**config.mk**
```make
export PLATFORM = asap7
export DESIGN_NAME = arb_mux_reg
export DESIGN_NICKNAME = d
export VERILOG_FILES = /design/src/rtl/arb_mux_reg.sv
export SDC_FILE = /design/constraint.sdc
export NUM_CORES = 1
export LEC_CHECK = 0
export BUFFER_PORTS_ARGS = -buffer_cell BUFx3_ASAP7_75t_R
export CORE_UTILIZATION = 54
export CORNER = BC
export DETAILED_ROUTE_END_ITERATION = 16
export MAX_ROUTING_LAYER = M5
export PLACE_DENSITY = 0.89
export SYNTH_ARGS = -nofsm -noshare
export SYNTH_HDL_FRONTEND = slang
export SYNTH_SLANG_ARGS = --single-unit
```
**constraint.sdc**
```tcl
# times in ps, capacitances in fF
create_clock -name clk -period 1010 [get_ports clk]
set_input_delay 151.5 -clock clk [delete_from_list [all_inputs] [get_ports clk]]
set_output_delay 151.5 -clock clk [all_outputs]
set_load 2 [all_outputs]
```
**src/rtl/arb_mux_reg.sv**
```systemverilog
// arb_mux_reg: N-way valid/ready arbiter (fixed priority or round-robin) feeding a one-entry output register
module arb_mux_reg #(
    parameter int WIDTH = 32,
    parameter int N = 8,
    parameter int SEL_W = 3,
    parameter bit RR = 1
) (
    input  logic               clk,
    input  logic               rst,
    input  logic [N-1:0]       in_valid,
    input  logic [N*WIDTH-1:0] in_data,
    output logic [N-1:0]       in_ready,
    output logic               out_valid,
    output logic [WIDTH-1:0]   out_data,
    output logic [SEL_W-1:0]   out_sel,
    input  logic               out_ready
);
    localparam logic [SEL_W:0] NW = (SEL_W+1)'(N);
    logic [SEL_W-1:0] rr_ptr, g, off;
    logic [SEL_W:0]   sum;
    logic [2*N-1:0]   vv;
    logic             found, can_load, load;
    // Rotate requests so rr_ptr sits at bit 0; the lowest set bit is the winner's offset from rr_ptr.
    always_comb begin
        vv = {in_valid, in_valid} >> rr_ptr;
        off = '0;
        for (int k = N - 1; k >= 0; k--)
            off = vv[k] ? SEL_W'(k) : off;
        sum = {1'b0, rr_ptr} + {1'b0, off};
        g = sum >= NW ? SEL_W'(sum - NW) : SEL_W'(sum);
    end
    assign found    = |in_valid;
    assign can_load = !out_valid || out_ready;
    assign load     = found && can_load;
    assign in_ready = (load && !rst) ? N'(1) << g : '0;
    always_ff @(posedge clk) begin
        if (rst) begin
            out_valid <= 1'b0;
            out_data  <= '0;
            out_sel   <= '0;
            rr_ptr    <= '0;
        end else if (load) begin
            out_valid <= 1'b1;
            out_data  <= in_data[int'(g)*WIDTH +: WIDTH];
            out_sel   <= g;
            rr_ptr    <= (RR && int'(g) != N - 1) ? g + 1'b1 : '0;
        end else if (out_ready) begin
            out_valid <= 1'b0;
        end
    end
endmodule

```
==> After elaboration in Yosys (flattened, before gate mapping) <==
Index checks and enable logic that the tools add are counted.
{ "classes": {"add_sub_neg": 3, "magnitude_cmp": 1, "eq_ne": 1, "n_shift": 3, "n_mux": 13, "reduce_logical": 7} }
{ "op_table": {"columns": ["cell", "n"], "rows": [
  ["$shiftx 256x9->32", 1],
  ["$mux 3", 10],
  ["$shr 16x3->8", 1],
  ["$mux 8", 1],
  ["$reduce_or 8->1", 1],
  ["$shl 1x3->8 const A", 1],
  ["$add 3x3->4", 1],
  ["$ge 4x4->1 const B", 1],
  ["$add 3x1->3 const B", 1],
  ["$ne 3x1->1 const B", 1],
  ["$sub 3x1->3 const B", 1],
  ["$logic_and 1x1->1", 2],
  ["$logic_not 1->1", 2],
  ["$mux 1", 2],
  ["$reduce_bool 2->1", 1],
  ["$logic_or 1x1->1", 1]
]} }
{ "word_totals": {"register_bits": 39, "inputBits": 267, "output_inout_bits": 44, "wordCells": 32} }

==> Depth between registers and ports, before layout <==
{ "depth": {"depth_word": 14, "depth_mapped": 17, "ltp_nobuf": 12} }

==> Worst setup path after synthesis <==
OpenSTA, ideal clock, no wires.
{ "synth_path": {"kind": "input port to output port", "from": "input port in_valid[4]", "to": "output port in_ready[0]", "t_arrival_ps": 410.5, "required_time_ps": 858.5, "setup_slack_ps": 448.0, "stages": 12, "path_buffers": 4, "cell_sequence": "NAND2x1 OA211x2 OR3x2 AND2x2 AO221x1 BUFx6f AOI211x1 FAx1 BUFx2 BUFx2 BUFx2 AND3x1"} }
{ "synth_between": {"elab_chain_cells": 14, "word_cells_on_any_way": 18, "cone_classes": "2 x add/sub; 1 x order compare; 2 x shift; 10 x mux; 3 x reduce/logical"} }
{ "synth_lines": {"columns": ["item", "line", "source"], "rows": [
  ["start: declaration", "10", "input logic [N-1:0] in_valid,"],
  ["$shr 16x3->8", "25", "vv = {in_valid, in_valid} >> rr_ptr;"],
  ["$mux 3 (8 in a row)", "28", "off = vv[k] ? SEL_W'(k) : off;"],
  ["$add 3x3->4", "29", "sum = {1'b0, rr_ptr} + {1'b0, off};"],
  ["$ge 4x4->1 or $sub 3x1->3 (tied branches)", "30", "g = sum >= NW ? SEL_W'(sum - NW) : SEL_W'(sum);"],
  ["$mux 3", "30", null],
  ["$shl 1x3->8", "35", "assign in_ready = (load && !rst) ? N'(1) << g : '0;"],
  ["$mux 8 *", "35", null],
  ["end: declaration", "12", "output logic [N-1:0] in_ready,"]
]} }
Mark *: on every way between the ends. The rest lies on a longest branch, timed or not.

==> Worst setup path in the final report <==
{ "layout_path": {"from": "input port in_valid[0]", "to": "output port in_ready[2]"} }
The elaborated chain is that of the path after synthesis.

==> metrics.md <==
| Metric | Value |
|---|---|
| Status | `completed` |
| Via/cell ratio | `7.92` |
| Flop2flop setup slack | `341 ps` |
| Final period utilization | `approximately 75%` |
| Die area | `213 µm²` |
| GRT Total Usage | `20.3%` |
| DR iter-0 viols | `404` |
| Routed len/inst | `2.42 µm` |
| Total global routing overflow | `0` |
| DR WL M3 | `1220 µm` |
| Crit path DAT | `603 ps` |
| Setup tns final | `0 ps` |
| Routed WL | `approximately 2800 µm` |
| Via count | `9216` |
| Core area | `156 µm²` |
| Top cells by area, synth | `NAND2x1 15%, DFFHQNx1 13%, OR5x1 13%` |
| M2 wire length | `854 µm` |
| Final Slew Violations | `0` |
| Initial core utilization | `54.9%` |
| CP max stage delay | `96 ps` |
| Worst setup margin | `255 ps` |
| Nets@finish | `1338` |
| Ys async rst share | `0%` |
| Synth area leader | `NAND2x1` |
| Slowest cell on the critical path | `INVx3` |
| Worst slack, placed | `just under 300 ps` |
| Gpl congestion | `between 0.6 and 0.7` |
| DP Wirelength | `a little under 2000 µm` |
| Pre-antenna DRT Iters | `4` |
| Worst Max-Slew Pin Slew | `292 ps` |
| Crit-path max FO | `132` |
| Worst Hold Depth | `1` |
| Worst R2R End | `out_data[2]$_SDFFE_PP0P_` |
| Finish-stage setup viols | `0` |
| Post-cts resize count | `0` |
| Num CTS Buffers | `5` |
| Worst Clk Skew | `2.29 ps` |
| Mapped cell area | `~85 µm²` |
| FP Rows | `46` |
| Num ports | `311` |
| Hold path endpoint | `out_sel[2]$_SDFFE_PP0P_` |
| Vias in the first global route | `8425` |
| Critical Path Sink Type | `output pin` |
| Worst hold slack | `42.8 ps` |
| Worst setup SP type | `input pin` |
| Critical path required time | `859 ps` |
| Mean post-synth cell area | `0.101 µm²` |
| Final hold viol count | `0` |
| Slew HR | `8.79%` |
| Pin count of the biggest net entering global routing | `133` |
| Share of cells above drive strength 1 | `37.8%` |
| Port bufs | `310` |
| Cells after synthesis | `approximately 850` |
| Latest clock arrival within the worst-skew pair | `roughly 44 ps` |
| Clock sinks | `39` |
| Die W | `14.6 µm` |
| RSZ-0062 raised after global routing | `no` |
| Die height | `14.6 µm` |
| Hold Crit Start | `out_sel[2]$_SDFFE_PP0P_` |
| Worst setup path class | `input pin to output pin` |
| Highest clock rate | `1320 MHz` |
| Seq/Total Area, Yosys | `13.3%` |
| Unique masters post-synth | `36` |
| CP dominant cell by count | `BUFx3` |
| CP cell instances | `BUFx3, NAND2x1, OA211x2, OR3x1, AND2x2, AO221x1, AOI211x1, FAx1, BUFx6f, INVx3, AND3x1, BUFx3` |
| Seq cells post-synth | `39` |
| Hold Path Class | `flop to flop` |
| Most common cell in the synthesized netlist | `INVx1` |
| Ys flop type | `DFFHQNx1` |
| Root Buffer | `BUFx4` |
| R2R depth | `14` |
| Setup bufs post-CTS | `0` |
| Final Critical Period | `around 750 ps` |
| H-tree levels | `2` |
| Residual DRC count | `0` |
| YS warnings | `1` |
| Commonest cells post-synth | `176 x INVx1, 143 x NAND2x1, 97 x OR5x1` |
| Syn Nets | `about 1.1k` |
| First-pass GRT wire length | `4300 µm` |
| CTS max path bufs | `2` |
| CTS tree | `built` |
| Hold Buf Count CTS | `0` |
| Clock-pin slew on the worst setup and hold paths | `between 15 and 20 ps` |
| ANT nets after route | `0` |
| Top routing layer in use | `M5` |
| ANT cells | `0` |
| Max-Cap Viols | `0` |
| Routed M4 length | `499 µm` |
| Area share of the largest cell type after synthesis | `~15%` |
| Area grow syn2layout | `27.9%` |
| Crit Reg-Reg Startpoint | `rr_ptr[1]$_SDFFE_PP0P_` |
-- critical path: cells and delay by family --
family	cells	cell delay (ps)
buffers and inverters	4	154
AND/OR/NAND/NOR	4	90
AO/OA/AOI/OAI	3	92
adder cells (fa/ha/maj)	1	47
-- routing by layer --
layer | vias up | GRT usage, %
M1 | 3527 | -
M6 | 0 | -
M4 | 223 | 5.98
M7 | - | -
M5 | 0 | 6.59
M3 | 955 | 28.9
M2 | 4511 | 35.0
-- flip-flops by register name (all words and copies together), names as in the netlist --
name       flops
out_data      32
out_sel        3
rr_ptr         3
out_valid      1
-- logic make-up after synthesis --
kind of cell	count (synthesis)	share of synthesized area (%)
adders and majority gates	1	0.239
AOI/OAI and AO/OA	197	28.3
DFF	39	13.3
xor gates and xnor gates	3	0.563
buffers and inverters	278	18.8
and+or+nand+nor	329	38.9
-- cell usage in the layout (no fill, tap or decap), types with 2 or more instances in the layout --
cell type / n
AND2x2: 8
AND3x1: 5
AND4x1: 37
AO21x1: 32
AO32x1: 64
AOI211x1: 36
AOI21x1: 2
BUFx24: 2
BUFx3: 316
BUFx4: 5
DFFHQNx1: 39
INVx1: 175
NAND2x1: 143
NOR2x1: 4
NOR3x1: 9
OA211x2: 50
OA21x2: 8
OAI21x1: 2
OR2x2: 3
OR3x1: 14
OR4x1: 3
OR5x1: 97
XNOR2x2: 2
-- stage by stage --
stage | instances | util (%) | instance area, µm²
after floorplan | 847 | - | 85.5
after global placement | 1155 | 69.2 | 108
after detailed placement | 1155 | 69.2 | 108
after CTS | 1163 | 70.2 | 109
after global routing | 1163 | 70.2 | 109
final | 1163 | 70.2 | 109
-- layout make-up --
class	instances	area (µm²)
fillers	871	46.3
well taps	92	2.68
multi-input cells	530	58.1
clock buffers	8	1.62
inverters	177	7.79
flip-flops and latches	39	11.4
repair buffers	317	27.8
-- worst max path at each step --
| stage | cells after the start | start | endpoint | slack, ps |
|---|---|---|---|---|
| CTS | 12 | in_valid[0] | in_ready[6] | 293 |
| global placement | 12 | in_valid[0] | in_ready[2] | 303 |
| finish | 12 | in_valid[0] | in_ready[2] | 255 |
| detailed placement | 12 | in_valid[0] | in_ready[6] | 294 |
| floorplan | 12 | in_valid[4] | in_ready[0] | 448 |
| global route | 11 | rr_ptr[1]$_SDFFE_PP0P_ | in_ready[6] | 267 |
Power is not shown: default switching activity piles up to over one toggle a cycle in this logic, so the estimate is an artifact.
